The PDK used here is IHP SG13G2 with a modified .lib file: the timing, capacitance and power values were changed, while the .lef, .gds and wire RC files are unchanged. All results below are for the modified .lib, and differ from what the original PDK gives.

`config.mk`:
```
export PLATFORM = ihp-sg13g2
export DESIGN_NAME = sipo_frame_ctrl
export DESIGN_NICKNAME = d
export VERILOG_FILES = /design/src/rtl/sipo_frame_ctrl_pkg.sv /design/src/rtl/sipo_frame_ctrl_shift_reg_sipo_en.sv /design/src/rtl/sipo_frame_ctrl.sv
export SDC_FILE = /design/constraint.sdc
export NUM_CORES = 1
export LEC_CHECK = 0
export BUFFER_PORTS_ARGS = -buffer_cell sg13g2_buf_4
export CORE_MARGIN = 20
export CORE_UTILIZATION = 45
export DETAILED_ROUTE_END_ITERATION = 7
export LIB_FILES = /design/modified/sg13g2_stdcell_typ_1p20V_25C.lib
export PLACE_DENSITY = 0.72
export SETUP_SLACK_MARGIN = 0.3
export SLEW_MARGIN = 20
export SYNTH_ARGS = -nofsm -noshare
export SYNTH_HDL_FRONTEND = slang
export SYNTH_SLANG_ARGS = --single-unit
export TNS_END_PERCENT = 50
```
`constraint.sdc`:
```
create_clock -name clk -period 0.8 [get_ports clk]
set_input_delay 0 -clock clk [delete_from_list [all_inputs] [get_ports clk]]
set_output_delay 0 -clock clk [all_outputs]
set_load 0.005 [all_outputs]
```
`src/rtl/sipo_frame_ctrl_pkg.sv`:
```
// Shared types and helpers for the serial-in/parallel-out frame controller.
//   sipo_state_t    : controller FSM state encoding (IDLE, SHIFT)
//   bit_cnt_width() : width of the per-frame bit counter for a given word width
package sipo_frame_ctrl_pkg;

  typedef enum logic {
    IDLE  = 1'b0,
    SHIFT = 1'b1
  } sipo_state_t;

  localparam int SIPO_WIDTH_DEF = 8;
  localparam int SIPO_BC_W_DEF  = $clog2(SIPO_WIDTH_DEF + 1);

  // Counter must represent 0..width inclusive.
  function automatic int bit_cnt_width(input int width);
    return $clog2(width + 1);
  endfunction

endpackage

```
`src/rtl/sipo_frame_ctrl_shift_reg_sipo_en.sv`:
```
// Enabled MSB-first serial-in/parallel-out shift register.
//   clk      : clock, updates on posedge
//   reset    : asynchronous, active-low; clears dataout
//   shift_en : shift datain in at the LSB this cycle
//   restart  : with shift_en, discard contents and load datain as the only bit
//   datain   : serial bit
//   dataout  : parallel contents, oldest bit at the MSB
module shift_reg_sipo_en #(
  parameter int WIDTH = 8
) (
  input  logic             clk,
  input  logic             reset,
  input  logic             shift_en,
  input  logic             restart,
  input  logic             datain,
  output logic [WIDTH-1:0] dataout
);

  if (WIDTH == 1) begin : g_one
    // A restart and a plain shift are indistinguishable for a single bit.
    logic unused_restart;
    assign unused_restart = restart;

    always_ff @(posedge clk or negedge reset) begin
      if (!reset) begin
        dataout <= '0;
      end else if (shift_en) begin
        dataout <= datain;
      end
    end
  end else begin : g_multi
    always_ff @(posedge clk or negedge reset) begin
      if (!reset) begin
        dataout <= '0;
      end else if (shift_en) begin
        if (restart) begin
          dataout <= WIDTH'(datain);
        end else begin
          dataout <= {dataout[WIDTH-2:0], datain};
        end
      end
    end
  end

endmodule

```
`src/rtl/sipo_frame_ctrl.sv`:
```
// Receive-side frame controller: detects start of frame, counts qualified
// serial bits, assembles WIDTH-bit words MSB first and hands them to a
// one-entry output buffer with a valid/ready handshake.
//   clk, reset (async active-low)
//   sdin, sdin_valid, sof       : serial front end
//   word, word_valid, word_ready: parallel consumer handshake
//   busy                        : frame in progress
//   overrun, aborted, clr_flags : sticky error flags and their clear
//   frame_cnt                   : delivered-word count, wraps
//
// state | meaning
// IDLE  | waiting for sof with sdin_valid
// SHIFT | frame in progress, bit_cnt bits accepted so far
module sipo_frame_ctrl
  import sipo_frame_ctrl_pkg::*;
#(
  parameter int WIDTH = 8,
  parameter int CNT_W = 8
) (
  input  logic             clk,
  input  logic             reset,
  input  logic             sdin,
  input  logic             sdin_valid,
  input  logic             sof,
  output logic [WIDTH-1:0] word,
  output logic             word_valid,
  input  logic             word_ready,
  output logic             busy,
  output logic             overrun,
  output logic             aborted,
  input  logic             clr_flags,
  output logic [CNT_W-1:0] frame_cnt
);

  localparam int BC_W = bit_cnt_width(WIDTH);

  sipo_state_t      state;
  logic [BC_W-1:0]  bit_cnt;
  logic [WIDTH-2:0] shreg;
  logic [WIDTH-1:0] new_word;
  logic             start, abort, last_bit, shift_en, restart, drain;

  always_comb begin
    start    = (state == IDLE) & sdin_valid & sof;
    abort    = (state == SHIFT) & sdin_valid & sof;
    last_bit = (state == SHIFT) & sdin_valid & ~sof & (bit_cnt == BC_W'(WIDTH - 1));
    // The last bit bypasses the shift register and lands straight in the word,
    // so the register is never shifted on that edge.
    shift_en = start | ((state == SHIFT) & sdin_valid & ~last_bit);
    restart  = sdin_valid & sof;
    drain    = word_valid & word_ready;
    new_word = {shreg, sdin};
  end

  // Only WIDTH-1 bits need storage; the final bit is taken from sdin.
  shift_reg_sipo_en #(
    .WIDTH(WIDTH - 1)
  ) u_sipo (
    .clk     (clk),
    .reset   (reset),
    .shift_en(shift_en),
    .restart (restart),
    .datain  (sdin),
    .dataout (shreg)
  );

  always_ff @(posedge clk or negedge reset) begin
    if (!reset) begin
      state   <= IDLE;
      bit_cnt <= '0;
    end else begin
      case (state)
        IDLE: begin
          if (start) begin
            bit_cnt <= BC_W'(1);
            state   <= SHIFT;
          end
        end
        SHIFT: begin
          if (sdin_valid) begin
            if (sof) begin
              bit_cnt <= BC_W'(1);
            end else if (last_bit) begin
              bit_cnt <= '0;
              state   <= IDLE;
            end else begin
              bit_cnt <= bit_cnt + BC_W'(1);
            end
          end
        end
        default: begin
          state   <= IDLE;
          bit_cnt <= '0;
        end
      endcase
    end
  end

  assign busy = (state == SHIFT);

  // Output buffer: a completion is accepted when the buffer is empty or being
  // drained on this same edge; otherwise the old word is kept.
  always_ff @(posedge clk or negedge reset) begin
    if (!reset) begin
      word       <= '0;
      word_valid <= 1'b0;
      frame_cnt  <= '0;
    end else begin
      if (drain) begin
        frame_cnt <= frame_cnt + CNT_W'(1);
      end
      if (last_bit && (!word_valid || word_ready)) begin
        word       <= new_word;
        word_valid <= 1'b1;
      end else if (drain) begin
        word_valid <= 1'b0;
      end
    end
  end

  // Sticky flags; a set event beats a clear in the same cycle.
  always_ff @(posedge clk or negedge reset) begin
    if (!reset) begin
      overrun <= 1'b0;
      aborted <= 1'b0;
    end else begin
      if (last_bit && word_valid && !word_ready) begin
        overrun <= 1'b1;
      end else if (clr_flags) begin
        overrun <= 1'b0;
      end
      if (abort) begin
        aborted <= 1'b1;
      end else if (clr_flags) begin
        aborted <= 1'b0;
      end
    end
  end

endmodule
```
`ihp-sg13g2_excerpts/config.mk`:
```
# Excerpt of ihp-sg13g2/config.mk
# The design's config.mk overrides what is set with ?=.
export DONT_USE_CELLS += \
sg13g2_lgcp_1 \
sg13g2_sighold \
sg13g2_slgcp_1 \
sg13g2_dfrbp_2
export IO_PLACER_V ?= Metal2
export IO_PLACER_H ?= Metal3
export MIN_ROUTING_LAYER    ?= Metal2
export MAX_ROUTING_LAYER    ?= Metal5
```
`ihp-sg13g2_excerpts/tech.lef`:
```
# Excerpt of ihp-sg13g2/lef/sg13g2_tech.lef
LAYER Metal1
  TYPE ROUTING ;
  DIRECTION HORIZONTAL ;
  PITCH 0.42 ;
  WIDTH 0.16 ;
END Metal1
LAYER Metal2
  TYPE ROUTING ;
  DIRECTION VERTICAL ;
  PITCH 0.48 ;
  WIDTH 0.20 ;
END Metal2
LAYER Metal3
  TYPE ROUTING ;
  DIRECTION HORIZONTAL ;
  PITCH 0.42 ;
  WIDTH 0.20 ;
END Metal3
LAYER Metal4
  TYPE ROUTING ;
  DIRECTION VERTICAL ;
  PITCH 0.48 ;
  WIDTH 0.20 ;
END Metal4
LAYER Metal5
  TYPE ROUTING ;
  DIRECTION HORIZONTAL ;
  PITCH 0.42 ;
  WIDTH 0.20 ;
END Metal5
# Excerpt of ihp-sg13g2/lef/sg13g2_stdcell.lef
SITE CoreSite
  CLASS CORE ;
  SIZE 0.48 BY 3.78 ;
END CoreSite
```
`ihp-sg13g2_excerpts/setRC.tcl`:
```
# Excerpt of ihp-sg13g2/setRC.tcl
# kohm/um and pF/um, for estimates until the routed wires are extracted.
set_layer_rc -layer Metal2 -resistance 2.53519E-03 -capacitance 1.69121E-04
set_layer_rc -layer Metal3 -resistance 1.54329E-03 -capacitance 1.82832E-04
set_layer_rc -layer Metal4 -resistance 6.31424E-04 -capacitance 1.66454E-04
set_layer_rc -layer Metal5 -resistance 6.84051E-04 -capacitance 8.57431E-05
set_wire_rc -signal -resistance 2.07259E-03 -capacitance 1.73072E-04
set_wire_rc -clock -resistance 2.48603E-03 -capacitance 1.44812E-04
```
`ihp-sg13g2_excerpts/modified/cells.lib`:
```
/* Modified .lib (not the original IHP SG13G2 values) */
/* An excerpt, not the whole library; the values are the modified ones that the flow read. It holds,
   for a selection of cell families, the type with the most total area after synthesis (run 1). Some
   cells of the worst setup path after synthesis (run 1) are included. Some of that path's arcs have
   their delay table, with only the index points near the path's slews and loads. Of an arc's
   conditions, only those that set its delay on the path are kept. Further tables are examples, with
   their first few index points only. Other cells, attributes and tables are omitted. */
/* /design/modified/sg13g2_stdcell_typ_1p20V_25C.lib (modified) */
library (sg13g2_stdcell_typ_1p20V_25C) {
  delay_model : table_lookup;
  capacitive_load_unit (1,pf);
  leakage_power_unit : "1pW";
  time_unit : "1ns";
  voltage_unit : "1V";
  nom_voltage : 1.2;
  power_lut_template (POWER_7x7ds1) {
    variable_1 : input_transition_time;
    variable_2 : total_output_net_capacitance;
  }
  lu_table_template (TIMING_DELAY_7x7ds1) {
    variable_1 : input_net_transition;
    variable_2 : total_output_net_capacitance;
  }
  power_lut_template (passive_POWER_7x1ds1) {
    variable_1 : input_transition_time;
  }
  cell (sg13g2_a21oi_1) {
    area : 9.072;
    cell_leakage_power : 137.372;
    pin (Y) {
      direction : "output";
      function : "!((A1*A2)+B1)";
      timing () {
        related_pin : "A1";
        timing_sense : negative_unate;
        timing_type : combinational;
        cell_rise (TIMING_DELAY_7x7ds1) {
          index_1 ("0.0186, 0.0966");
          index_2 ("0.001, 0.0234");
          values ( \
            "0.0511321, 0.194786", \
            "0.0791861, 0.230167" \
          );
        }
      }
    }
    pin (A1) {
      direction : "input";
      capacitance : 0.00268239;
    }
    pin (A2) {
      direction : "input";
      capacitance : 0.00271405;
    }
    pin (B1) {
      direction : "input";
      capacitance : 0.00256168;
    }
  }
  cell (sg13g2_and2_1) {
    area : 9.072;
    cell_leakage_power : 159.628;
    pin (X) {
      direction : "output";
      function : "(A*B)";
      timing () {
        related_pin : "A";
        timing_sense : positive_unate;
        timing_type : combinational;
        cell_rise (TIMING_DELAY_7x7ds1) {
          index_1 ("0.0186, 0.0966");
          index_2 ("0.001, 0.0234");
          values ( \
            "0.052375, 0.106715", \
            "0.0778049, 0.132914" \
          );
        }
      }
    }
    pin (A) {
      direction : "input";
      capacitance : 0.00216118;
    }
    pin (B) {
      direction : "input";
      capacitance : 0.0021557;
    }
  }
  cell (sg13g2_buf_8) {
    area : 23.5872;
    cell_leakage_power : 921.278;
    pin (X) {
      direction : "output";
      function : "A";
      timing () {
        related_pin : "A";
        timing_sense : positive_unate;
        timing_type : combinational;
        cell_rise (TIMING_DELAY_7x7ds1) {
          index_1 ("0.0186, 0.0966, 0.174");
          index_2 ("0.001, 0.1872");
          values ( \
            "0.0402267, 0.0926719", \
            "0.0674485, 0.12074", \
            "0.0851587, 0.139864" \
          );
        }
      }
    }
    pin (A) {
      direction : "input";
      capacitance : 0.00642433;
    }
  }
  cell (sg13g2_dfrbpq_1) {
    area : 48.9888;
    cell_leakage_power : 694.302;
    pin (Q) {
      direction : "output";
      function : "IQ";
      timing () {
        related_pin : "CLK";
        timing_sense : non_unate;
        timing_type : rising_edge;
        cell_rise (TIMING_DELAY_7x7ds1) {
          index_1 ("0.0186, 0.0966, 0.174");
          index_2 ("0.001, 0.0234");
          values ( \
            "0.139118, 0.197185", \
            "0.172556, 0.231135", \
            "0.195401, 0.253873" \
          );
        }
      }
    }
    pin (CLK) {
      direction : "input";
      capacitance : 0.00288047;
      internal_power () {
        rise_power (passive_POWER_7x1ds1) {
          index_1 ("0.0186, 0.0966");
          values ( \
            "0.00729089, 0.00703593" \
          );
        }
      }
    }
    pin (D) {
      direction : "input";
      capacitance : 0.0014764;
    }
    pin (RESET_B) {
      direction : "input";
      capacitance : 0.00529013;
    }
    ff (IQ,IQN) {
      clear : "RESET_B'";
      clocked_on : "CLK";
      next_state : "D";
    }
  }
  cell (sg13g2_inv_1) {
    area : 5.4432;
    cell_leakage_power : 63.6332;
    pin (Y) {
      direction : "output";
      function : "!(A)";
      timing () {
        related_pin : "A";
        timing_sense : negative_unate;
        timing_type : combinational;
        cell_rise (TIMING_DELAY_7x7ds1) {
          index_1 ("0.0186, 0.0966");
          index_2 ("0.001, 0.0234");
          values ( \
            "0.0160405, 0.0662196", \
            "0.0310701, 0.0993556" \
          );
        }
      }
    }
    pin (A) {
      direction : "input";
      capacitance : 0.00212191;
    }
  }
  cell (sg13g2_mux2_1) {
    area : 18.144;
    cell_leakage_power : 275.9;
    pin (X) {
      direction : "output";
      function : "(!S*A0)+(S*A1)";
      timing () {
        related_pin : "S";
        timing_sense : negative_unate;
        timing_type : combinational;
        when : "(A0 * !A1)";
        cell_fall (TIMING_DELAY_7x7ds1) {
          index_1 ("0.0186, 0.0966, 0.174");
          index_2 ("0.001, 0.0234, 0.039");
          values ( \
            "0.0859363, 0.126904, 0.149303", \
            "0.106635, 0.147558, 0.170033", \
            "0.119825, 0.160675, 0.183242" \
          );
        }
      }
      internal_power () {
        related_pin : "S";
        rise_power (POWER_7x7ds1) {
          index_1 ("0.0186, 0.0966");
          index_2 ("0.001, 0.0234");
          values ( \
            "0.00608144, 0.00633644", \
            "0.00602024, 0.00626231" \
          );
        }
      }
    }
    pin (A0) {
      direction : "input";
      capacitance : 0.00236347;
    }
    pin (A1) {
      direction : "input";
      capacitance : 0.00245192;
    }
    pin (S) {
      direction : "input";
      capacitance : 0.00429276;
    }
  }
  cell (sg13g2_nand2_1) {
    area : 7.2576;
    cell_leakage_power : 72.3086;
    pin (Y) {
      direction : "output";
      function : "!(A*B)";
    }
    pin (A) {
      direction : "input";
      capacitance : 0.00253962;
    }
    pin (B) {
      direction : "input";
      capacitance : 0.00262075;
    }
  }
  cell (sg13g2_nand2_2) {
    area : 10.8864;
    pin (Y) {
      direction : "output";
      function : "!(A*B)";
      timing () {
        related_pin : "B";
        timing_sense : negative_unate;
        timing_type : combinational;
        cell_fall (TIMING_DELAY_7x7ds1) {
          index_1 ("0.0186, 0.0966");
          index_2 ("0.001, 0.0468, 0.078");
          values ( \
            "0.0207947, 0.0825747, 0.1238", \
            "0.0355604, 0.105495, 0.147164" \
          );
        }
      }
    }
    pin (A) {
      direction : "input";
      capacitance : 0.00492063;
    }
    pin (B) {
      direction : "input";
      capacitance : 0.00502755;
    }
  }
  cell (sg13g2_nor2b_1) {
    area : 9.072;
    cell_leakage_power : 109.417;
    pin (Y) {
      direction : "output";
      function : "!(A+!B_N)";
    }
    pin (A) {
      direction : "input";
      capacitance : 0.00283578;
    }
    pin (B_N) {
      direction : "input";
      capacitance : 0.00219795;
    }
  }
  cell (sg13g2_nor2b_2) {
    area : 12.7008;
    pin (Y) {
      direction : "output";
      function : "!(A+!B_N)";
      timing () {
        related_pin : "A";
        timing_sense : negative_unate;
        timing_type : combinational;
        cell_rise (TIMING_DELAY_7x7ds1) {
          index_1 ("0.0186, 0.0966, 0.174");
          index_2 ("0.001, 0.0468, 0.078");
          values ( \
            "0.0218125, 0.118512, 0.182535", \
            "0.0364268, 0.143593, 0.207715", \
            "0.0438093, 0.167434, 0.232471" \
          );
        }
      }
    }
    pin (A) {
      direction : "input";
      capacitance : 0.0055015;
    }
    pin (B_N) {
      direction : "input";
      capacitance : 0.00260006;
    }
  }
  cell (sg13g2_o21ai_1) {
    area : 9.072;
    cell_leakage_power : 169.698;
    pin (Y) {
      direction : "output";
      function : "!((A1+A2)*B1)";
      timing () {
        related_pin : "A1";
        timing_sense : negative_unate;
        timing_type : combinational;
        cell_rise (TIMING_DELAY_7x7ds1) {
          index_1 ("0.0186, 0.0966");
          index_2 ("0.001, 0.0234");
          values ( \
            "0.0574837, 0.192319", \
            "0.0819995, 0.220188" \
          );
        }
      }
    }
    pin (A1) {
      direction : "input";
      capacitance : 0.00350641;
    }
    pin (A2) {
      direction : "input";
      capacitance : 0.00347422;
    }
    pin (B1) {
      direction : "input";
      capacitance : 0.00333802;
    }
  }
  cell (sg13g2_or4_1) {
    area : 14.5152;
    cell_leakage_power : 115.421;
    pin (X) {
      direction : "output";
      function : "(A+B+C+D)";
      timing () {
        related_pin : "B";
        timing_sense : positive_unate;
        timing_type : combinational;
        cell_fall (TIMING_DELAY_7x7ds1) {
          index_1 ("0.0186, 0.0966");
          index_2 ("0.001, 0.0234, 0.039");
          values ( \
            "0.126927, 0.187781, 0.216646", \
            "0.145496, 0.206459, 0.235451" \
          );
        }
      }
    }
    pin (A) {
      direction : "input";
      capacitance : 0.00173386;
    }
    pin (B) {
      direction : "input";
      capacitance : 0.00167309;
    }
    pin (C) {
      direction : "input";
      capacitance : 0.00165114;
    }
    pin (D) {
      direction : "input";
      capacitance : 0.00159613;
    }
  }
  cell (sg13g2_xnor2_1) {
    area : 14.5152;
    cell_leakage_power : 188.924;
    pin (Y) {
      direction : "output";
      function : "!(A^B)";
      timing () {
        related_pin : "A";
        timing_sense : non_unate;
        timing_type : combinational;
        cell_rise (TIMING_DELAY_7x7ds1) {
          index_1 ("0.0186, 0.0966");
          index_2 ("0.001, 0.0234");
          values ( \
            "0.0478686, 0.164045", \
            "0.0721053, 0.192353" \
          );
        }
      }
      internal_power () {
        related_pin : "B";
        rise_power (POWER_7x7ds1) {
          index_1 ("0.0186, 0.0966, 0.174");
          index_2 ("0.001, 0.0234");
          values ( \
            "0.00707965, 0.00705022", \
            "0.00677955, 0.00691986", \
            "0.00678451, 0.00693226" \
          );
        }
      }
    }
    pin (A) {
      direction : "input";
      capacitance : 0.00444121;
    }
    pin (B) {
      direction : "input";
      capacitance : 0.00401976;
    }
  }
}
```
The following results are with the modified .lib, not the original.
======== Word level (Yosys, flattened, before mapping) ========
Cells that the tools add are included.
word-level totals
  register bits after elaboration ......... 31
  logic and storage cells ................. 52
operators by class
  add/subtract/negate cells ............... 2
  multiplexer cells ....................... 16
  reductions and logical operators ........ 10
  bitwise operators ....................... 13
  equal/unequal tests ..................... 3
operators with widths
  cell                                                                   number
  4-bit 2-to-1 mux                                                       4
  1-bit bitwise AND                                                      9
  1-bit 2-to-1 mux                                                       9
  8-bit by 1-bit adder with 8-bit output, second input constant          1
  4-bit one-hot mux with 2 select lines                                  1
  7-bit 2-to-1 mux                                                       1
  2-bit nonzero test                                                     3
  4-bit by 1-bit adder with 4-bit output, second input constant          1
  4-bit by 3-bit equality test with 1-bit output, second input constant  1
  2-bit inequality test, second input constant                           2
  1-bit logical AND                                                      3
  1-bit inverter                                                         3
  1-bit zero test                                                        2
  1-bit one-hot mux with 2 select lines                                  1
  2-bit AND reduction                                                    1
  1-bit logical OR                                                       1
  1-bit OR                                                               1

======== Depth between registers and ports, before layout ========
Gate-level depths: netlist (run 1).
  depth in word-level cells ............... 7
  gate-level depth with buffers ........... 6
  mapped depth without buffers ............ 4

======== Hierarchy ========
From an unflattened synthesis (run 1), not the netlist that was laid out.
second synthesis, totals
  cells, all modules ...................... 113
  area total of the unflattened synthesis .. 2,511.1 sq um
by module, submodules not included
  module             cells an instance  times used  sequential area each (sq um)  area each (sq um)
  sipo_frame_ctrl    92                 1           1,175.7                       1,941.4
  shift_reg_sipo_en  21                 1           342.9                         569.7

======== Worst setup path before layout (run 1) ========
OpenSTA, ideal clock, no wires.
  path kind ............................... register to register
  start ................................... reg bit_cnt[0]
  end ..................................... reg word[2]
  required time ........................... 0.695 ns
  clock period less this slack ............ 0.677 ns
  setup time .............................. 0.105 ns
  buffers on the path ..................... 2
  stages on the path, launching flop included .. 7
  setup slack ............................. 0.123 ns
  arrival time ............................ 0.572 ns
  path through ............................ dfrbpq_1 buf_8 nand2_2 or4_1 nor2b_2 buf_8 mux2_1
on the way
  word-level cells in the longest chain between the ends .. 3
ends and longest elaborated chain
  item                                            RTL line                RTL
  start, declared                                 sipo_frame_ctrl.sv:38   logic [BC_W-1:0] bit_cnt;
  start signal, assigned                          sipo_frame_ctrl.sv:87   bit_cnt <= bit_cnt + BC_W'(1);
  4-bit by 3-bit equality test with 1-bit output  sipo_frame_ctrl.sv:46   last_bit = (state == SHIFT) & sdin_valid & ~sof & (bit_cnt == BC_W'(WIDTH - 1));
  1-bit bitwise AND                               sipo_frame_ctrl.sv:46
  1-bit logical AND                               sipo_frame_ctrl.sv:112  if (last_bit && (!word_valid || word_ready)) begin
  end signal, assigned                            sipo_frame_ctrl.sv:113  word <= new_word;
  end, declared                                   sipo_frame_ctrl.sv:25   output logic [WIDTH-1:0] word,
No other way between the ends.
A chain may end at the register's enable or synchronous reset.

======== Worst setup path in the final report (run 1) ========
  start ................................... reg bit_cnt[3]
  end ..................................... reg word[6]
The elaborated chain is that of the path after synthesis.

======== Use of the excerpt's cells after synthesis (run 1) ========
instances and area
  library cell      number  area (sq um)
  dfrbpq_1          31      1,518.7
  mux2_1            15      272.2
  xnor2_1           6       87.1
  nand2_1           8       58.1
  nor2b_1           6       54.4
  o21ai_1           6       54.4
  buf_8             2       47.2
  a21oi_1           3       27.2
  and2_1            3       27.2
  inv_1             4       21.8
  or4_1             1       14.5
  nor2b_2           1       12.7
  nand2_2           1       10.9
  other types (11)  26      250.3
  all cells         113     2,456.7

======== Worst setup path after synthesis (run 1), arc by arc ========
OpenSTA, ideal clock, no wires.
start of the path
  path kind ............................... register to register
  launch clock arrival .................... 0.0000 ns
arcs
  library cell  pins      transitions   input transition (ns)  load (pF)  cell delay (ns)
  dfrbpq_1      CLK to Q  rise to rise  0.0000                 0.0065     0.1454
  buf_8         A to X    rise to rise  0.0342                 0.0220     0.0516
  nand2_2       B to Y    rise to fall  0.0181                 0.0110     0.0342
  or4_1         B to X    fall to fall  0.0333                 0.0112     0.1580
  nor2b_2       A to Y    fall to rise  0.0476                 0.0065     0.0394
  buf_8         A to X    rise to rise  0.0355                 0.0347     0.0556
  mux2_1        S to X    rise to fall  0.0226                 0.0015     0.0879
at the end point
  arrival time ............................ 0.5721 ns
  required time ........................... 0.6954 ns
  setup slack ............................. 0.1233 ns

The following results are with the modified .lib, not the original.
==> results.sh, run 1 <==
export IMPL_run_status="completed"
export IMPL_final_antenna_net_count=0
export IMPL_drt_first_pass_iters=4
export IMPL_yosysUniqueCellTypes=24
export IMPL_reg2reg_to="word[6]"
export IMPL_ctsHtreeMaxLevel=3
export IMPL_layout_drive_gt1_share_pct=29.3
export IMPL_max_freq_mhz=1460
export IMPL_vias=944
export IMPL_dp_hpwl_um=3010
export IMPL_grt_use_total_pct=4.78
export IMPL_drc=0
export IMPL_grt_pass1_vias=1001
export IMPL_critPathMaxStageDelay_ps=160
export IMPL_yosysWarnings=1
export IMPL_slew_viol_final=0
export IMPL_slew_headroom_pct=93.2
export IMPL_maxCapViolCount=0
export IMPL_yosys_area_top_type="dfrbpq_1"
export IMPL_grt_overflow=0
export IMPL_crit_family="simple AND/OR/NAND/NOR gates"
export IMPL_n_tap_cell=0
export IMPL_vdd_ir_drop_worst_mv=9.18
export IMPL_required_ps=840
export IMPL_drv_fanout=0
export IMPL_cp_startpoint="bit_cnt[3]"
export IMPL_finalSetupViolations=0
export IMPL_wl_per_cell_um=23.1
export IMPL_synth_ff_latch_count=31
export IMPL_final_nets=176
export IMPL_clkTransAtPathRegs_ps=30
export IMPL_initialDrtViolationCount=21
export IMPL_die_h_um=114
export IMPL_fin_crit_sh_pct=85.8
export IMPL_wl_metal2_um=2300
export IMPL_cp_data_arrival_time_ps=730
export IMPL_routabilityCongestion=0.485
export IMPL_vias_per_cell=5.43
export IMPL_routed_wl_metal4_um=38
export IMPL_end_kind="register"
export IMPL_layout_min_cycle_time_ps=686
export IMPL_area_delta_synth_final_pct=30.3
export IMPL_worstPathMaxFanout=5
export IMPL_core_area_mm2=0.00500
export IMPL_layout_cells_non_filler=174
export IMPL_grt_start_max_net_pins=9
export IMPL_ys_seq_area_share_pct=61.8
export IMPL_ys_flop_type="dfrbpq_1"
export IMPL_power_per_cell_area_mw_per_mm2=1040
export IMPL_path_cells="nand2b_1 -> or4_1 -> nor2b_2 -> buf_8 -> mux2_1"
export IMPL_hp_class="input port to register"
export IMPL_clock_latency_ps=140
export IMPL_finalSetupTns_ps=0
export IMPL_cts_sinks=31
export IMPL_portBuffers=26
export IMPL_start_kind="register"
export IMPL_fin_skew_ps=4.37
export IMPL_synth_fp_nets=120
export IMPL_n_antenna_cell=0
export IMPL_antenna_found_initial=0
export IMPL_die_area_mm2=0.0130
export IMPL_synth_top_area_share_pct=61.8
export IMPL_rsz0062_at_grt="true"
export IMPL_dp_cells=143
export IMPL_yosys_top_cells_area="dfrbpq_1, mux2_1, xnor2_1"
export IMPL_wl_um=4020
export IMPL_grt_pass1_wl_um=6470
export IMPL_critPathBufInv=1
export IMPL_numCtsBuffers=9
export IMPL_worst_path_stages=5
export IMPL_cts_tree="built"
export IMPL_crit_slowest_cell="or4_1"
export IMPL_die_width_um=114
export IMPL_initial_utilization_pct=49.2
export IMPL_cts_root_buf="buf_4"
export IMPL_r2r_start="bit_cnt[3]"
export IMPL_cts_max_path_buffers=2
export IMPL_dr_wl_metal3_um=1680
export IMPL_avgSynthCellArea_um2=21.7
export IMPL_crit_type="register to register"
export IMPL_worst_pin_slew_ps=172
export IMPL_synth_area_mm2=0.00246
export IMPL_r2r_setup_slack_ps=110
export IMPL_ff2ff_path_depth=5
export IMPL_crit_end="word[6]"
export IMPL_row_count=18
export IMPL_ioPinCount=27
export IMPL_synth_most_common_cell="dfrbpq_1"
export IMPL_p_leak_nw=163
export IMPL_holdWs_ps=4.27
export IMPL_synth_common_cells="dfrbpq_1, mux2_1, nand2_1"
export IMPL_syn_inst=113
export IMPL_top_layer="Metal4"
export IMPL_finalHoldViolCount=0
export IMPL_fillers=245
-- power breakdown --
part           internal, W  switching, W
Combinational     0.000388      0.000267
Clock             0.000542      0.000367
Sequential         0.00165     0.0000977
-- final cells by class --
| type | instances | area [um^2] | share of cell area, % |
|---|---|---|---|
| clock buffers | 16 | 189 | 5.90 |
| inverters | 4 | 21.8 | 0.680 |
| multi-input cells | 72 | 838 | 26.2 |
| flip-flops and latches | 31 | 1530 | 47.8 |
| repair buffers | 51 | 621 | 19.4 |
-- metal layers --
metal	GRT usage, %	vias to the layer above
Metal5	0	-
Metal4	0	0
Metal3	7.04	9
Metal2	12.8	417
Metal1	-	518
-- cell usage in the layout, fill, tap and decap left out, drive strengths merged --
cell type / netlist / routed
inv: 4 / 4
xnor2: 6 / 6
xor2: 2 / 2
o21ai: 6 / 6
a21o: 1 / 1
and4: 1 / 1
and2: 3 / 3
or4: 1 / 1
buf: 6 / 65
dlygate4sd3: 0 / 2
mux2: 15 / 15
dfrbpq: 31 / 31
nor2: 5 / 5
nor2b: 7 / 7
nand2b: 5 / 5
a22oi: 1 / 1
nand4: 2 / 2
nand2: 9 / 9
a21oi: 3 / 3
nor3: 1 / 1
nand3: 4 / 4
-- flip-flops by register name, summed over array words and instances, names as in the netlist --
register	count
frame_cnt	8
aborted	1
busy	1
word_valid	1
bit_cnt	4
overrun	1
u_sipo.dataout	7
word	8
-- worst min-delay path by stage --
stage | from | endpoint | slack [ps] | cells past startpoint
finish | word_ready | frame_cnt[0] | 4 | 3
global route | word_ready | frame_cnt[0] | 10 | 3
CTS | word_ready | frame_cnt[1] | 3 | 3
detailed placement | sdin | u_sipo.dataout[0] | 140 | 2
global placement | sdin | word[0] | 140 | 2
floorplan | sof | bit_cnt[1] | 70 | 1
-- worst min-delay path, delay by kind of cell --
kind | cells | cell delay [ps]
AND/OR/NAND/NOR | 1 | 20
buffers and inverters | 1 | 50
XOR/XNOR | 1 | 50
-- cell families (layout without fill, tap and decap cells) --
group,Yosys count,after routing,synth area share [%]
AO/OA/AOI/OAI,11,11,4.28
XOR/XNOR,8,8,4.73
buffers and inverters,10,71,4.21
flip-flops,31,31,61.8
multiplexers,15,15,11.1
AND/OR/NAND/NOR,38,38,13.9
-- what timing repair did --
item                                    4_1_cts  5_1_grt
resized for setup                             5        7
setup buffers                                 7        6
endpoints found under the setup margin       28       28
hold buffers                                  2        0
pin swaps                                     2        3
endpoints found under the hold margin         4        0
-- through the flow --
step	area (um^2)	util, %	total power [W]	worst slack [ps]
3_3_place_gp	2830	56.6	0.00231	72.0
3_5_place_dp	2830	56.6	0.00234	41.7
2_1_floorplan	2470	-	0.00206	124
5_1_grt	3200	64.1	0.00350	80.9
6_report	3200	64.1	0.00332	114
4_1_cts	3130	62.6	0.00333	124
Power figures use the tool's default switching activity.
==> run 2, diff against run 1 <==
- ABC_AREA: unset -> 1
The following results are with the modified .lib, not the original.
==> results.sh, run 2 <==
export IMPL_run_status="completed"
export IMPL_total_power_w=0.00376
export IMPL_final_cell_mix="buf_4, buf_1, nand2_2"
export IMPL_worst_pin_slew_ps=177
export IMPL_portBuffers=26
export IMPL_cts_sinks=31
export IMPL_grt_pass1_wl_um=7400
export IMPL_synth_xor_area_share_pct=3.55
export IMPL_synth_most_common_cell="nand2_1"
export IMPL_synthSimpleGateAreaFrac_pct=27.5
export IMPL_power_per_cell_area_mw_per_mm2=1090
export IMPL_clkTransAtPathRegs_ps=30
export IMPL_drt_first_pass_iters=4
export IMPL_muxShareOfSynthArea_pct=0
export IMPL_cts_max_path_buffers=2
export IMPL_routed_wl_metal4_um=51
export IMPL_multiInputGateArea_um2=920
export IMPL_wl_per_cell_um=22.0
export IMPL_p_leak_nw=150
export IMPL_routabilityCongestion=0.457
export IMPL_fin_skew_ps=4.09
export IMPL_dr_wl_metal3_um=1890
export IMPL_cts_root_buf="buf_4"
export IMPL_initialDrtViolationCount=60
export IMPL_fin_crit_sh_pct=74.1
export IMPL_area_delta_synth_final_pct=40.1
export IMPL_cp_startpoint="busy"
export IMPL_vias=1115
export IMPL_required_ps=820
export IMPL_synth_compound_area_share_pct=2.59
export IMPL_start_kind="register"
export IMPL_n_tap_cell=0
export IMPL_maxCapViolCount=0
export IMPL_ys_flop_type="dfrbpq_1"
export IMPL_final_util_pct=68.7
export IMPL_synth_comb_area_leader="simple AND/OR/NAND/NOR gates"
export IMPL_final_antenna_net_count=0
export IMPL_die_width_um=114
export IMPL_grt_overflow=0
export IMPL_worst_slack_ps=207
export IMPL_cts_tree="built"
export IMPL_wl_um=4690
export IMPL_r2r_setup_slack_ps=210
export IMPL_finalSetupTns_ps=0
export IMPL_row_count=18
export IMPL_grt_start_max_net_pins=9
export IMPL_place_ws_ps=156
export IMPL_layout_drive_gt1_share_pct=38.5
export IMPL_antenna_found_initial=0
export IMPL_finalInstanceArea_mm2=0.00343
export IMPL_yosysUniqueCellTypes=19
export IMPL_hp_class="input port to async pin"
export IMPL_synth_fp_nets=150
export IMPL_worstPathMaxFanout=4
export IMPL_place_area_mm2=0.00288
export IMPL_reg2reg_to="overrun"
export IMPL_grt_use_total_pct=5.54
export IMPL_drc=0
export IMPL_finalHoldViolCount=0
export IMPL_die_area_mm2=0.0130
export IMPL_vias_per_cell=5.23
export IMPL_synth_common_cells="nand2_1, dfrbpq_1, nand3_1"
export IMPL_ff2ff_path_depth=6
export IMPL_die_h_um=114
export IMPL_yosys_top_cells_area="dfrbpq_1, nand2_1, nand3_1"
export IMPL_fillers=227
export IMPL_syn_inst=143
export IMPL_vdd_ir_drop_worst_mv=13.9
export IMPL_r2r_start="busy"
export IMPL_ioPinCount=27
export IMPL_synth_ff_latch_count=31
export IMPL_initial_utilization_pct=49.1
export IMPL_yosys_area_top_type="dfrbpq_1"
export IMPL_wl_metal2_um=2750
export IMPL_final_nets=215
export IMPL_dp_hpwl_um=3120
export IMPL_seqCellArea_mm2=0.00153
export IMPL_grt_pass1_vias=1129
export IMPL_reg_largest_list="frame_cnt x8, word x8, u_sipo.dataout x7"
export IMPL_ctsHtreeMaxLevel=3
export IMPL_end_kind="register"
export IMPL_slew_headroom_pct=93.0
export IMPL_layout_min_cycle_time_ps=593
export IMPL_slew_viol_final=0
export IMPL_final_common_cell="buf_4"
export IMPL_numCtsBuffers=9
export IMPL_n_antenna_cell=0
export IMPL_max_freq_mhz=1690
export IMPL_crit_type="register to register"
export IMPL_avgSynthCellArea_um2=17.1
export IMPL_synth_top_area_share_pct=62.0
export IMPL_rsz0062_at_grt="true"
export IMPL_finalSetupViolations=0
export IMPL_cp_data_arrival_time_ps=620
export IMPL_core_area_mm2=0.00500
export IMPL_clock_latency_ps=150
export IMPL_yosysWarnings=1
export IMPL_ys_seq_area_share_pct=62.0
export IMPL_synth_area_mm2=0.00245
export IMPL_drv_fanout=0
==> run 2: stage by stage <==
| step | hold WS (ps) | std cells |
|---|---|---|
| floorplan | 68.3 | 143 |
| global placement | 121 | 175 |
| detailed placement | 120 | 175 |
| CTS | 10.2 | 209 |
| global route | 0.351 | 213 |
| finish | 12.8 | 213 |
==> run 2: worst max-delay path by stage <==
stage / slack, ps / end / cells after the start
final: 210 / overrun / 6
after global routing: 160 / overrun / 6
after CTS: 200 / word[2] / 7
after detailed placement: 160 / frame_cnt[7] / 5
after global placement: 190 / u_sipo.dataout[2] / 9
after floorplan: 250 / frame_cnt[6] / 7
==> run 2: cell type report <==
| class | count | area share (%) |
|---|---|---|
| inverter | 15 | 2.80 |
| sequential | 31 | 44.5 |
| timing repair buffer | 57 | 20.4 |
| multi-input combinational | 94 | 26.8 |
| clock buffer | 16 | 5.49 |
==> run 2: power by group <==
group | switching, W | internal [W] | total [W]
Sequential | 0.000181 | 0.00176 | 0.00194
Clock | 0.000380 | 0.000542 | 0.000921
Combinational | 0.000385 | 0.000512 | 0.000897
Total | 0.000945 | 0.00281 | 0.00376
==> run 2: cells by family after synthesis <==
| group | Yosys count |
|---|---|
| simple gates | 81 |
| flops | 31 |
| buf+inv | 18 |
| compound gates | 7 |
| xor+xnor | 6 |
==> run 2: metal layers <==
| metal | GRT usage, % | share of wire [%] |
|---|---|---|
| Metal5 | 0 | 0 |
| Metal4 | 0 | 1.1 |
| Metal3 | 8.12 | 40 |
| Metal2 | 14.9 | 59 |
==> run 2: timing repair <==
| item | CTS | global route |
|---|---|---|
| setup endpoints to repair | 24 | 28 |
| endpoints found under the hold margin | 5 | 0 |
| hold buffers | 3 | 0 |
| gates resized for setup | 20 | 16 |
| pin swaps | 12 | 7 |
| setup buffers | 15 | 4 |
==> run 2: worst max-delay path, cell delays in order, from the launching register on <==
cell	delay, ps
dfrbpq_2	170
nand2_2	40
nor2_2	30
nor2b_2	100
buf_1	60
nand2b_1	40
o21ai_1	40
==> run 3, diff against run 2 <==
- PLACE_DENSITY: 0.72 -> 0.69
The following results are with the modified .lib, not the original.
==> results.sh, run 3 (same netlist as run 2, synthesis figures left out) <==
export IMPL_drc=0
export IMPL_vdd_ir_drop_worst_mv=5.09
export IMPL_total_power_w=0.00374
export IMPL_start_kind="input port"
export IMPL_ctsHtreeMaxLevel=3
export IMPL_end_kind="register"
export IMPL_crit_slowest_cell="dlygate4sd3_1"
export IMPL_grt_start_max_net_pins=9
export IMPL_power_per_cell_area_mw_per_mm2=1080
export IMPL_finalHoldViolCount=0
export IMPL_clock_latency_ps=140
export IMPL_final_nets=216
export IMPL_wl_um=4510
export IMPL_max_freq_mhz=1650
export IMPL_dp_hpwl_um=3000
export IMPL_crit_family="buffers and inverters"
export IMPL_worst_slack_ps=193
export IMPL_layout_min_cycle_time_ps=607
export IMPL_finalInstanceArea_mm2=0.00346
export IMPL_row_count=18
export IMPL_fin_skew_ps=2.61
export IMPL_cp_data_arrival_time_ps=650
export IMPL_die_width_um=114
export IMPL_critPathMaxStageDelay_ps=270
export IMPL_cts_sinks=31
export IMPL_area_delta_synth_final_pct=41.0
export IMPL_drt_first_pass_iters=4
export IMPL_required_ps=840
export IMPL_layout_drive_gt1_share_pct=39.3
export IMPL_initial_utilization_pct=49.1
export IMPL_finalSetupTns_ps=0
export IMPL_grt_overflow=0
export IMPL_place_area_mm2=0.00289
export IMPL_cts_root_buf="buf_4"
export IMPL_worstPathMaxFanout=4
export IMPL_cts_tree="built"
export IMPL_grt_pass1_vias=1104
export IMPL_reg_largest_list="frame_cnt x8, word x8, u_sipo.dataout x7"
export IMPL_crit_type="input port to register"
export IMPL_slew_viol_final=0
export IMPL_ioPinCount=27
export IMPL_numCtsBuffers=9
export IMPL_critPathBufInv=4
export IMPL_initialDrtViolationCount=47
export IMPL_path_cells="buf_4 -> dlygate4sd3_1 -> nand2_2 -> nor2_2 -> nand4_1 -> buf_2 -> inv_2 -> nand3b_1 -> nand2_1"
export IMPL_clkTransAtPathRegs_ps=30
export IMPL_final_common_cell="buf_4"
export IMPL_n_antenna_cell=0
export IMPL_routabilityCongestion=0.464
export IMPL_die_area_mm2=0.0130
export IMPL_vias_per_cell=5.01
export IMPL_finalSetupViolations=0
export IMPL_run_status="completed"
export IMPL_antenna_found_initial=0
export IMPL_final_cell_mix="buf_4, nand2_2, buf_1"
export IMPL_rsz0062_at_grt="true"
export IMPL_wl_per_cell_um=21.1
export IMPL_vias=1072
export IMPL_cts_max_path_buffers=2
export IMPL_final_antenna_net_count=0
export IMPL_hp_class="input port to register"
export IMPL_place_ws_ps=163
export IMPL_die_h_um=114
export IMPL_drv_fanout=0
export IMPL_maxCapViolCount=0
export IMPL_core_area_mm2=0.00500
export IMPL_grt_use_total_pct=5.26
export IMPL_n_tap_cell=0
export IMPL_grt_pass1_wl_um=7110
export IMPL_portBuffers=26
export IMPL_fin_crit_sh_pct=75.9
export IMPL_worst_pin_slew_ps=159
export IMPL_slew_headroom_pct=93.7
export IMPL_p_leak_nw=149
==> run 3: changes by cell type in the layout (fill, tap and decap cells not counted), sizes merged <==
cell	previous run	this run
dlygate4sd3	3	4
==> run 3: per-layer routing <==
metal | routed length, um | vias to the layer above | global-route usage, % | share of wire, %
Metal1 | - | 613 | - | -
Metal2 | 2810 | 449 | 15.5 | 62
Metal5 | 0 | - | 0 | 0
Metal3 | 1620 | 10 | 6.67 | 36
Metal4 | 70 | 0 | 0 | 1.6
==> run 3: power by group <==
group / internal [W] / total, W / switching (W)
combinational: 0.000514 / 0.000901 / 0.000387
sequential: 0.00175 / 0.00193 / 0.000175
clock: 0.000541 / 0.000912 / 0.000371
==> run 3: metrics by stage <==
step | hold WS, ps | util, % | cells
after global routing | 29.0 | 69.2 | 214
after CTS | -9.68 | 66.5 | 207
final | 40.9 | 69.2 | 214
after detailed placement | 119 | 57.9 | 176
after floorplan | 68.3 | - | 143
after global placement | 118 | 57.9 | 176
==> run 3: timing repair <==
action / CTS / global route
gates cloned: 0 / 0
setup buffers: 13 / 5
endpoints found under the setup margin: 24 / 28
hold endpoints to repair: 6 / 5
hold buffers: 2 / 2
pin swaps: 10 / 6
gates resized for setup: 24 / 16
==> run 3: area by class of cell <==
class	count	area, um^2
clock buffers	16	189
repair buffers	58	717
flip-flops and latches	31	1530
multi-input cells	94	927
fillers	228	1540
inverters	15	96.2
==> run 3: final timing paths <==
check | from | endpoint | slack (ps) | cells past startpoint
setup / recovery | word_ready | frame_cnt[6] | 190 | 9
hold / removal | word_ready | word_valid | 40 | 3
hold reg to reg | word[0] | word[0] | 230 | 2
min in group asynchronous | reset | word[1] | 100 | 2
setup reg to reg | frame_cnt[1] | frame_cnt[6] | 200 | 7
max in group asynchronous | reset | u_sipo.dataout[4] | 470 | 2
==> run 3: worst register-to-register path: cells and delay by family (launching register included) <==
family                 cells  stage delay, ps
buffers and inverters      2             110
DFF                        1             170
and+or+nand+nor            5             210
